## config.mk

```make
export PLATFORM = ihp-sg13g2
export DESIGN_NAME = wli_bank
export DESIGN_NICKNAME = d
export VERILOG_FILES = /design/src/rtl/wli_bank.sv
export SDC_FILE = /design/constraint.sdc
export NUM_CORES = 1
export LEC_CHECK = 0
export BUFFER_PORTS_ARGS = -buffer_cell sg13g2_buf_2
export CAP_MARGIN = 25
export CORE_UTILIZATION = 57
export CTS_CLUSTER_SIZE = 4
export DETAILED_ROUTE_END_ITERATION = 8
export PLACE_DENSITY_LB_ADDON = 0.05
export SYNTH_ARGS = -nofsm -noshare
export SYNTH_HDL_FRONTEND = slang
export SYNTH_SLANG_ARGS = --single-unit
export TNS_END_PERCENT = 100
```

## constraint.sdc

```tcl
create_clock -name Clock -period 1.8 [get_ports Clock]
set_clock_uncertainty 0.1 [all_clocks]
set_input_delay 0.09 -clock Clock [delete_from_list [all_inputs] [get_ports Clock]]
set_output_delay 0.09 -clock Clock [all_outputs]
set_load 0.1 [all_outputs]
```

## src/rtl/wli_bank.sv

```systemverilog
// Register bank with a command port: single-cycle load/clear/inc/set and
// bit-serial shift/rotate operations that take one edge per bit.
module wli_bank #(
    parameter int unsigned WIDTH = 16,
    parameter int unsigned NREG  = 4,
    localparam int unsigned DstW = $clog2(NREG),
    localparam int unsigned AmtW = $clog2(WIDTH) + 1
) (
    input  logic             Clock,
    input  logic             ResetN,
    input  logic             CmdValid,
    output logic             CmdReady,
    input  logic [2:0]       CmdOp,
    input  logic [DstW-1:0]  CmdDst,
    input  logic [WIDTH-1:0] CmdData,
    input  logic [AmtW-1:0]  CmdAmt,
    input  logic [DstW-1:0]  RdSel,
    output logic [WIDTH-1:0] RdData,
    output logic             Busy,
    output logic             Done,
    output logic             Carry
);

    localparam logic [2:0] OpNop   = 3'b000;
    localparam logic [2:0] OpLoad  = 3'b001;
    localparam logic [2:0] OpClear = 3'b010;
    localparam logic [2:0] OpInc   = 3'b011;
    localparam logic [2:0] OpShl   = 3'b100;
    localparam logic [2:0] OpShr   = 3'b101;
    localparam logic [2:0] OpRol   = 3'b110;
    localparam logic [2:0] OpSet   = 3'b111;

    typedef enum logic [0:0] {StIdle, StShift} state_e;

    state_e            state_q, state_d;
    logic [WIDTH-1:0]  regs_q [NREG];
    logic [WIDTH-1:0]  regs_d [NREG];
    logic [AmtW-1:0]   cnt_q, cnt_d;
    logic [2:0]        op_q, op_d;
    logic [DstW-1:0]   dst_q, dst_d;
    logic              carry_q, carry_d;
    logic              done_q, done_d;

    logic [DstW-1:0]   idx;
    logic              idx_ok;
    logic [WIDTH-1:0]  cur;
    logic [WIDTH:0]    stepped;
    logic [AmtW-1:0]   amt;

    // One bit-step of SHL/SHR/ROL; MSB of the result is the bit moved out.
    function automatic logic [WIDTH:0] step(input logic [2:0] op, input logic [WIDTH-1:0] v);
        case (op)
            OpShl:   step = {v[WIDTH-1], v[WIDTH-2:0], 1'b0};
            OpShr:   step = {v[0], 1'b0, v[WIDTH-1:1]};
            default: step = {v[WIDTH-1], v[WIDTH-2:0], v[WIDTH-1]};
        endcase
    endfunction

    assign CmdReady = (state_q == StIdle) && ResetN;
    assign Busy     = (state_q == StShift);
    assign Done     = done_q;
    assign Carry    = carry_q;
    assign RdData   = (32'(RdSel) < NREG) ? regs_q[RdSel] : '0;

    always_comb begin
        regs_d  = regs_q;
        state_d = state_q;
        cnt_d   = cnt_q;
        op_d    = op_q;
        dst_d   = dst_q;
        carry_d = carry_q;
        done_d  = 1'b0;
        amt     = CmdAmt;
        idx     = (state_q == StShift) ? dst_q : CmdDst;
        idx_ok  = 32'(idx) < NREG;
        cur     = idx_ok ? regs_q[idx] : '0;
        stepped = step(op_q, cur);

        if (state_q == StShift) begin
            if (idx_ok) regs_d[idx] = stepped[WIDTH-1:0];
            if (op_q != OpRol) carry_d = stepped[WIDTH];
            cnt_d = cnt_q - 1'b1;
            if (cnt_q == AmtW'(1)) begin
                state_d = StIdle;
                done_d  = 1'b1;
            end
        end else if (CmdValid && CmdReady) begin
            done_d = 1'b1;
            unique case (CmdOp)
                OpNop:   ;
                OpLoad:  if (idx_ok) regs_d[idx] = CmdData;
                OpClear: if (idx_ok) regs_d[idx] = '0;
                OpInc: begin
                    if (idx_ok) regs_d[idx] = cur + 1'b1;
                    carry_d = &cur;
                end
                OpSet:   if (idx_ok) regs_d[idx] = '1;
                OpShl, OpShr, OpRol: begin
                    // Shifts past the width are pointless; rotates keep the full count.
                    if (CmdOp != OpRol && CmdAmt > AmtW'(WIDTH)) amt = AmtW'(WIDTH);
                    if (amt != '0) begin
                        done_d  = 1'b0;
                        state_d = StShift;
                        cnt_d   = amt;
                        op_d    = CmdOp;
                        dst_d   = CmdDst;
                    end
                end
                default: ;
            endcase
        end
    end

    always_ff @(posedge Clock) begin
        if (!ResetN) begin
            state_q <= StIdle;
            regs_q  <= '{default: '0};
            cnt_q   <= '0;
            op_q    <= OpNop;
            dst_q   <= '0;
            carry_q <= 1'b0;
            done_q  <= 1'b0;
        end else begin
            state_q <= state_d;
            regs_q  <= regs_d;
            cnt_q   <= cnt_d;
            op_q    <= op_d;
            dst_q   <= dst_d;
            carry_q <= carry_d;
            done_q  <= done_d;
        end
    end

endmodule

```

==> summary by stage, run 1 <==
Run status
The flow ran to the end, but the final reports show violations. The final reports fail on max-fanout violations, negative setup slack.

Timing
The total negative setup slack is -3.40 ns. Setup repair after global routing could not meet its margin everywhere. The minimum clock period is a little under 2 ns.

The timing-limited maximum frequency is slightly above 500 MHz. For the pin with the worst max-slew slack, the measured transition is 0.338 ns. The worst relative slew slack is 86.5%. The max-fanout violation count is 1. In the post-route analysis, the smallest setup slack over all paths is -0.166 ns. The final hold violation count is 0. Of the available clock period, the critical path in the final layout requires 109%. The number of max-slew violations in the final report is 0. The final count of negative-setup-slack endpoints is 47.

Placed design
During placement, the flow inserted port buffers numbering 50. The count of placed standard cells including taps is about 1.3k. At the end of routability-driven placement, the weighted congestion stood at 0.594.

The final HPWL from detailed placement is 33.2 mm.

Drt
The number of DRC violations after detailed routing is 0. Dividing the detail-routed wire length by the instance count gives around 31 um. The pre-antenna-repair detailed-routing pass consisted of 7 iterations. The number of DRC markers in iteration 0 is 1062. The via-per-instance ratio is ~7. The vias after detailed routing is roughly 9.5k. The post-detailed-route count of antenna-violating nets is 0. The overall routed net length is 42.7 mm.

Setup path
The setup check on the worst reg-to-reg path leaves a slack of -0.17 ns. In this run the worst path has a maximum fanout of 8. The startpoint type of the worst setup path is a flop. The startpoint of the worst-slack reg-to-reg timing path is Busy.

The type of the worst setup path is reg2reg. The worst endpoint required time is approximately 1.9 ns. The kind of capture point of the worst setup path is a flop.

The most critical setup path has its startpoint at Busy. Following the worst setup path forward leads to its endpoint at regs_q[31]. The end of the worst register-to-register path is regs_q[31]. Data on the critical path arrives at its endpoint at about 2.0 ns. Counting cells, the worst reg-to-reg path comes to 12.

Power and ir drop
After layout, the design draws a total of ~5.7 mW. The analysis attributes to cell leakage a power of around 410 nW. Across the VDD grid, the largest voltage drop is approximately 11 mV. The areal power density over the cells is roughly 320 mW/mm2.

Yosys
Synthesis handed over a netlist of between 900 and 1k instances. The most used flip-flop cell after synthesis is sg13g2_dfrbpq_1. A synthesized cell averages approximately 14 um2. The yosys synthesis warning count is 1. Counting flops and latches in the post-synthesis netlist gives slightly below 80. Summed over all instances, the cell type with the most area after synthesis is sg13g2_dfrbpq_1.

The post-synthesis instance area is roughly 0.013 mm2. By area the synthesized netlist is led by sg13g2_dfrbpq_1, sg13g2_mux4_1, sg13g2_o21ai_1, sg13g2_a221oi_1, sg13g2_nand2_1. The share of the synthesized area in the top cell type is between 20% and 30%. The netlist uses 32 different library cells. The share of the Yosys chip area taken by registers is 28.6%.

CTS
The number of buffers inserted during clock tree synthesis is 17. The CTS H-tree depth is 4. Clock tree synthesis selected as its root buffer the cell sg13g2_buf_8. Clock tree synthesis found a total of 77 sinks. The later-pin clock latency in the skew report is a little over 0.3 ns. The clock-pin transition on the worst setup and hold timing paths is 0.03 ns. The maximum root-to-sink buffer count is 2.

TritonCTS built the clock tree.

Hold path
The worst min-delay path category is in2reg.

Final layout
The proportion of layout cells with a drive suffix above 1 is ~15%. The layout filler cell count is between 1k and 1.5k. In the layout the commonest cells are sg13g2_buf_1, sg13g2_o21ai_1, sg13g2_buf_2. The count of placed standard cells in the final layout, fillers left out is 1361. The leading cell type in the layout, fill and taps excluded is sg13g2_buf_1.

Compared with the post-synthesis result, the final layout area differs by 32.3%. At the end of the flow, the number of nets in the layout was 1379. The count of antenna diodes in the layout is 0.

Floorplanning
The floorplan die area is between 0.03 and 0.04 mm2. The y dimension of the die is ~190 um. After floorplanning, the core was divided into 39 placement rows.

The count of inserted tapcells is 0. From left edge to right edge, the die measures between 150 and 200 um. The total area inside the core boundary comes to around 0.022 mm2.

The number of I/O pins is between 50 and 60. The initial core utilization is about three fifths.

Flow run
Across the run, the number of max-cap violations was 0.

GRT
The initial antenna violation count came to 0. In the global route stage, overall resource usage came out at 16.3%. The first-pass GRT wire length is 63.3 mm. The pin count of the biggest net entering global routing is 17. The leftover overflow at the end of global routing is 0. The number of global-route vias before repair is between 9k and 10k.
==> cell usage after synthesis, types with 18 or more instances <==
master	count
sg13g2_a21oi_1	70
sg13g2_a221oi_1	55
sg13g2_a22oi_1	59
sg13g2_and2_1	49
sg13g2_buf_1	84
sg13g2_dfrbpq_1	77
sg13g2_inv_1	48
sg13g2_mux4_1	42
sg13g2_nand2_1	95
sg13g2_nand2b_1	37
sg13g2_nand3_1	29
sg13g2_nor2_1	59
sg13g2_nor2b_1	18
sg13g2_nor3_1	23
sg13g2_o21ai_1	138
==> logic make-up after synthesis <==
family,Yosys count,share of synthesized area [%]
simple gates,346,22.5
other cells,1,0.0550
xor+xnor,9,0.990
mux,53,13.6
compound gates,331,26.1
flops,77,28.6
buf+inv,147,8.13
==> sequential cells by signal, indices dropped and copies added (netlist names) <==
signal  flops
cnt_q       5
regs_q     64
dst_q       2
op_q        3
Busy        1
Carry       1
Done        1
==> area by class of cell <==
type	count	area [um2]	share of cell area, %
Clock buffer	29	836	4.79
Clock inverter	3	16.3	0.0935
Inverter	48	261	1.50
Multi-Input combinational cell	739	8510	48.7
Sequential cell	77	3770	21.6
Tie cell	77	559	3.20
Timing Repair Buffer	388	3500	20.1
==> worst min-delay path by stage <==
stage	startpoint	to	depth (start not counted)
final	CmdAmt[3]	cnt_q[3]	4
after global routing	CmdAmt[3]	cnt_q[3]	4
after CTS	CmdDst[1]	dst_q[1]	4
after detailed placement	ResetN	regs_q[31]	3
after global placement	Carry	Carry	2
after floorplan	CmdAmt[4]	cnt_q[4]	2
==> through the flow <==
| step | hold WS [ns] | worst slack (ns) | utilization (%) | instance area [um2] |
|---|---|---|---|---|
| final | 0.0199 | -0.166 | 78.1 | 17500 |
| after global routing | 0.0291 | -0.270 | 78.1 | 17500 |
| after CTS | 0.00748 | -0.129 | 76.6 | 17100 |
| after detailed placement | 0.197 | -0.174 | 71.2 | 15900 |
| after global placement | 0.199 | -0.115 | 71.2 | 15900 |
| after floorplan | 0.107 | -0.214 | - | 13800 |
==> timing repair <==
action / 4_1_cts / 5_1_grt
hold buffers: 13 / 0
setup buffers: 7 / 25
resized for setup: 21 / 34
endpoints found under the hold margin: 17 / 0
endpoints found under the setup margin: 59 / 66
pin swaps: 16 / 34
==> power by group <==
| group | internal, mW | switching, mW |
|---|---|---|
| Clock | 1.41 | 0.634 |
| Combinational | 0.492 | 0.679 |
| Sequential | 2.41 | 0.0417 |
| Total | 4.31 | 1.35 |
==> routing by layer <==
metal   share of wire (%)  wire [um]  track usage [%]  vias up
Metal2                 40      17200             37.2     4326
Metal1                  -          -                -     4335
Metal4                 13       5520             1.17       46
Metal3                 46      19500             27.5      840
Metal5                1.2        506            0.235        -
==> critical path: stages, from the launching register on <==
cell             delay [ns]
sg13g2_dfrbpq_2        0.19
sg13g2_buf_2           0.09
sg13g2_mux2_1          0.19
sg13g2_buf_8           0.11
sg13g2_mux4_1          0.13
sg13g2_nor4_2          0.15
sg13g2_buf_2           0.13
sg13g2_and4_1          0.18
sg13g2_buf_8           0.10
sg13g2_a21oi_1         0.06
sg13g2_o21ai_1         0.21
sg13g2_buf_1           0.13
sg13g2_a221oi_1        0.06
(Power assumes the default switching activity.)
==> run 2: changes to the inputs <==
==> constraint.sdc (replaced) <==
create_clock -name Clock -period 1.8 [get_ports Clock]
set_clock_uncertainty 0.1 [all_clocks]
set_input_delay 0.18 -clock Clock [delete_from_list [all_inputs] [get_ports Clock]]
set_output_delay 0.18 -clock Clock [all_outputs]
set_load 0.1 [all_outputs]
==> summary by stage, run 2 (synthesis results as in run 1) <==
Final layout
The final core utilization was 77.0% (-1.1 points). The number of nets at the end of the flow is 1346 (-2.4%). The count of antenna diodes in the layout is 0 (unchanged). The number of flip-flops in the largest register came to 64 (unchanged). The proportion of layout cells with a drive suffix above 1 was 14.5% (-0.38 points).

The total non-filler cell area in the finished layout is 0.0172 mm2 (-1.4%). The largest registers in the layout are regs_q: 64 flops, cnt_q: 5 flops, op_q: 3 flops. From synthesis to final layout, the design area changed by 30.5%. regs_q holds more flip-flops than any other register. The top cell types in the final layout, fill and taps aside, are sg13g2_buf_1, sg13g2_o21ai_1, sg13g2_buf_2. Leaving out fill and tap cells, the most frequent cell in the layout is sg13g2_buf_1.

Power and ir drop
The areal power density over the cells was 328 mW/mm2 (+0.98%). The static leakage came to 429 nW (+4.5%). The worst vdd rail ir drop is 12.2 mV (+8.6%).

The total chip power was 5.65 mW (-0.39%).

GRT
The number of global-route vias before repair is 8650 (-5.1%). The aggregate global-route resource usage came to 16.1% (-0.18 points). The first-pass GRT wire length is 62.0 mm (-2.0%).

The pin count of the biggest net entering global routing came to 17 (unchanged). The leftover overflow at the end of global routing is 0 (unchanged). The initial antenna violation count came to 0 (unchanged).

Setup path
The slack of the worst reg-to-reg path is -0.11 ns (+0.06 ns). The worst endpoint required time is 1.88 ns (about the same). STA classifies the critical path startpoint as a flop. The largest driver fanout on the critical path is 7 (-1).

The startpoint identified for the worst register-to-register timing path is Busy. The number of cells on the worst reg-to-reg path was 11 (-1). In this run the critical register-to-register path is captured at regs_q[42].

The worst setup path is captured at a flop. The critical path data arrival time is 1.99 ns (-0.04 ns). The type of the worst setup path is reg2reg.

Floorplanning
The y dimension of the die was 187 um (unchanged). The count of inserted tapcells is 0 (unchanged). The horizontal die dimension is 187 um (unchanged). The number of cell rows came to 39 (unchanged). The initial core utilization was 59.0% (unchanged). The number of I/O pins is 51 (unchanged). The placeable core region is 0.0224 mm2 (unchanged). The floorplan die area is 0.0350 mm2 (unchanged).

Placed design
The worst slack at placement was -0.197 ns (-0.0236 ns). The area after detailed placement was 0.0160 mm2 (+0.35%). The routability congestion estimate is 0.614 (+3.4%). The quantity of I/O buffers inserted on ports was 50 (unchanged). The final HPWL from detailed placement is 33.4 mm (+0.70%).

Drt
The total iterations of the first detailed-routing run is 5 (-2). The number of DRC markers in iteration 0 was 1028 (-3.2%). The final routed wire length divided by cell count was 31.8 um (+1.4%). The via-per-instance ratio is 6.97 (-0.59%). The post-detailed-route count of antenna-violating nets was 0 (unchanged).

The number of DRC violations after detailed routing is 0 (unchanged). The overall routed net length is 42.3 mm (-1.0%). The vias after detailed routing is 9261 (-3.0%).

Hold path
The tightest min-delay check is of the in2reg type. The startpoint of the most critical hold path is CmdOp[0]. The cell depth of the worst min-delay path is 3 (-1). The endpoint with the worst hold slack is op_q[0].

CTS
The number of buffers inserted during clock tree synthesis is 17 (unchanged). The later-pin clock latency in the skew report is 0.31 ns (about the same). The number of clock sinks is 77 (unchanged). The CTS root buffer is sg13g2_buf_8. The maximum root-to-sink buffer count is 2 (unchanged). The clock-pin transition on the worst setup and hold timing paths is 0.03 ns (about the same). The CTS H-tree depth is 4 (unchanged). The clock tree from TritonCTS is done.

Run status
The checks that failed: max-fanout violations, negative setup slack. The run finished, with violations left.

Timing
The worst relative slew slack is 87.1% (+0.61 points). The timing-limited maximum frequency is 524 MHz (+3.0%). The number of max-slew violations in the final report was 0 (unchanged). The final hold violation count is 0 (unchanged). The minimum clock period is 1.91 ns (-0.0577 ns).

The measured slew at the worst slew-check pin is 0.323 ns (-0.0153 ns). Setup repair after global routing could not meet its margin everywhere. The post-layout worst setup margin is -0.108 ns (+0.0577 ns). The smallest hold slack is 0.0248 ns (+0.00488 ns). The post-route fraction of the period consumed by the critical path is 106% (-3.2 points).

The final count of negative-setup-slack endpoints came to 44 (-6.4%). The max-fanout violation count was 1 (unchanged).

Flow run
The number of max-cap violations is 0 (unchanged).
-- run 2: timing repair --
action                                  CTS  global route
gates resized for setup                  18            39
endpoints found under the setup margin   45            61
hold endpoints to repair                  1             1
setup buffers                             3            10
pin swaps                                14            30
hold buffers                              1             1
-- run 2: where the power goes --
part	switching (mW)	internal [mW]
Clock	0.616	1.41
Sequential	0.0446	2.41
Combinational	0.672	0.491
-- run 2: worst max-delay path by stage --
stage              start    endpoint
2_1_floorplan       Busy  regs_q[30]
3_3_place_gp   CmdDst[1]  regs_q[43]
3_5_place_dp        Busy  regs_q[45]
4_1_cts             Busy  regs_q[11]
5_1_grt             Busy  regs_q[10]
6_report            Busy  regs_q[42]
-- run 2: final cells by class --
cell class | count | area (um2)
multi-input cells | 739 | 8440
fillers | 1044 | 5130
flip-flops and latches | 77 | 3770
repair buffers | 355 | 3340
clock buffers | 29 | 836
tie cells | 77 | 559
inverters | 48 | 263
clock inverters | 3 | 16.3
-- run 2: per-layer routing --
layer,GRT usage [%],up-vias,wire length (um)
Metal1,-,4258,-
Metal2,37.2,4210,17700
Metal3,26.5,756,19200
Metal4,1.75,37,5090
Metal5,0.0512,-,252
-- run 2: critical path: stages (launching register included) --
cell	delay, ns
sg13g2_dfrbpq_2	0.19
sg13g2_mux2_1	0.16
sg13g2_buf_8	0.11
sg13g2_mux4_1	0.26
sg13g2_nor4_2	0.15
sg13g2_buf_2	0.14
sg13g2_nand4_1	0.11
sg13g2_buf_4	0.12
sg13g2_buf_1	0.09
sg13g2_xnor2_1	0.16
sg13g2_nor3_1	0.14
sg13g2_o21ai_1	0.07
-- run 2: per-stage QoR --
stage / instances / setup TNS, ns
4_1_cts: 1318 / -0.805
5_1_grt: 1328 / -6.04
3_5_place_dp: 1282 / -4.36
3_3_place_gp: 1282 / -3.18
6_report: 1328 / -2.61
2_1_floorplan: 1040 / -5.66
==> run 3: changes to the inputs <==
Settings changed: MAX_ROUTING_LAYER from default to Metal4.
==> summary by stage, run 3 (synthesis results as in run 1) <==
Run status
The run finished, with violations left. The final reports fail on max-fanout violations, negative setup slack.

GRT
The pin count of the biggest net entering global routing came to 17 (unchanged). The number of global-route vias before repair was 8693 (+0.50%). The first-pass GRT wire length is 62.1 mm (+0.22%). The initial antenna violation count is 0 (unchanged). The aggregate global-route resource usage is 22.3% (+6.2 points). The leftover overflow at the end of global routing is 0 (unchanged).

Final layout
The count of antenna diodes in the layout was 0 (unchanged). The proportion of layout cells with a drive suffix above 1 is 14.9% (+0.37 points). The largest registers in the layout are regs_q: 64 flops, cnt_q: 5 flops, op_q: 3 flops. The layout overhead on the synthesized area is 30.5% (unchanged). The sequential cell area is 0.00377 mm2 (unchanged). The number of flip-flops in the largest register is 64 (unchanged). The area taken by multi-input logic gates is 0.00848 mm2 (+0.54%).

The top cell types in the final layout, fill and taps aside, are sg13g2_buf_1, sg13g2_o21ai_1, sg13g2_buf_2. The register with the most flip-flops is regs_q. Leaving out fill and tap cells, the most frequent cell in the layout is sg13g2_buf_1. The number of nets at the end of the flow is 1347 (+0.074%). The final core utilization is 77.0% (unchanged). The layout filler cell count is 1042 (-0.19%).

Drt
The via-per-instance ratio is 6.97 (-0.11%). The number of DRC markers in iteration 0 is 972 (-5.4%). The overall routed net length was 42.5 mm (+0.48%). The final routed wire length divided by cell count came to 32.0 um (+0.40%).

The total iterations of the first detailed-routing run was 5 (unchanged). The vias after detailed routing was 9258 (-0.032%). The post-detailed-route count of antenna-violating nets is 0 (unchanged).

The number of DRC violations after detailed routing came to 0 (unchanged).

CTS
The number of buffers inserted during clock tree synthesis came to 17 (unchanged). The clock-pin transition on the worst setup and hold timing paths was 0.03 ns (about the same). The later-pin clock latency in the skew report came to 0.31 ns (about the same). The number of clock sinks is 77 (unchanged). The clock tree from TritonCTS is done. The maximum root-to-sink buffer count is 2 (unchanged). The CTS H-tree depth is 4 (unchanged). The CTS root buffer is sg13g2_buf_8.

Timing
Setup repair after global routing could not meet its margin everywhere. The final count of negative-setup-slack endpoints came to 33 (-25%). The final hold violation count is 0 (unchanged).

The smallest hold slack was 0.0223 ns (-0.00250 ns). The max-fanout violation count is 1 (unchanged). The post-layout worst setup margin is -0.0894 ns (+0.0189 ns).

The post-route fraction of the period consumed by the critical path is 105% (-1.0 points). The number of max-slew violations in the final report is 0 (unchanged). The minimum clock period is 1.89 ns (-0.0189 ns). The timing-limited maximum frequency is 529 MHz (+1.0%). The measured slew at the worst slew-check pin is 0.355 ns (+0.0318 ns). The worst relative slew slack is 85.8% (-1.3 points).

Power and ir drop
The total chip power is 5.64 mW (about the same). The worst vdd rail ir drop came to 12.3 mV (+0.64%). The areal power density over the cells came to 328 mW/mm2 (about the same). The static leakage was 429 nW (about the same).

Floorplanning
The count of inserted tapcells came to 0 (unchanged). The y dimension of the die is 187 um (unchanged). The number of I/O pins is 51 (unchanged). The placeable core region is 0.0224 mm2 (unchanged).

The floorplan die area came to 0.0350 mm2 (unchanged). The horizontal die dimension is 187 um (unchanged). The initial core utilization was 59.0% (unchanged). The number of cell rows is 39 (unchanged).

Hold path
The worst hold path belongs to the class in2reg.

Setup path
The critical path goes through mux2_1 -> buf_8 -> mux4_1 -> nor4_2 -> buf_2 -> nand4_1 -> buf_4 -> buf_2 -> xnor2_1 -> buf_2 -> nor3_2 -> o21ai_1. The kind of capture point of the worst setup path is a flop. The worst endpoint required time is 1.88 ns (about the same). For this design, the slowest cell found on the critical path is sg13g2_mux4_1. The maximum cell stage delay along the critical path was 0.26 ns (about the same). The critical path data arrival time is 1.97 ns (-0.02 ns). The type of the worst setup path is reg2reg. The cell that appears most often on the critical path is sg13g2_buf_2. The largest driver fanout on the critical path is 7 (unchanged). The worst setup path is launched from a flop.

Placed design
The final HPWL from detailed placement is 33.4 mm (unchanged). The routability congestion estimate is 0.771 (+26%). The quantity of I/O buffers inserted on ports is 50 (unchanged).

Flow run
The number of max-cap violations is 0 (unchanged).
[run 3: cell type report]
class	count	share of cell area (%)
multi-input combinational	739	49.3
timing repair buffer	356	19.1
clock inverter	3	0.0948
sequential	77	21.9
inverter	48	1.53
clock buffer	29	4.86
tie	77	3.24
[run 3: critical path: cells and delay by family, from the launching register on]
family | cells | cell delay [ns]
buf+inv | 5 | 0.55
mux | 2 | 0.42
simple gates | 3 | 0.35
flops | 1 | 0.18
xor+xnor | 1 | 0.09
compound gates | 1 | 0.07
[run 3: routing by layer]
metal	track usage [%]	part of all wire [%]	vias to the layer above	wire length, um
Metal1	-	-	4272	-
Metal2	37.1	41	4178	17400
Metal3	26.6	46	808	19500
Metal4	1.87	13	0	5530
Metal5	-	0	-	0
[run 3: metrics by stage]
stage	setup TNS [ns]	setup slack [ns]	area [um2]	instances
after global placement	-3.18	-0.134	16000	1282
after global routing	-6.20	-0.201	17200	1329
final	-1.57	-0.0894	17200	1329
after CTS	-0.805	-0.0904	16900	1318
after detailed placement	-4.36	-0.197	16000	1282
after floorplan	-5.66	-0.214	13800	1040
[run 3: power breakdown]
part,switching (mW),total [mW],internal [mW]
sequential,0.0442,2.45,2.41
combinational,0.674,1.16,0.484
clock,0.621,2.03,1.41
[run 3: path summary, 6_finish.rpt]
check            start    endpoint  slack (ns)  cells after the start
min reg2reg      Carry       Carry        0.21                      2
max               Busy  regs_q[42]       -0.09                     12
min          CmdAmt[4]    cnt_q[4]        0.02                      3
max reg2reg       Busy  regs_q[42]       -0.09                     12
[run 3: repair_timing]
item	4_1_cts	5_1_grt
setup buffers	3	12
hold endpoints to repair	1	1
pin swaps	14	37
gates resized for setup	18	38
endpoints found under the setup margin	45	61
hold buffers	1	1
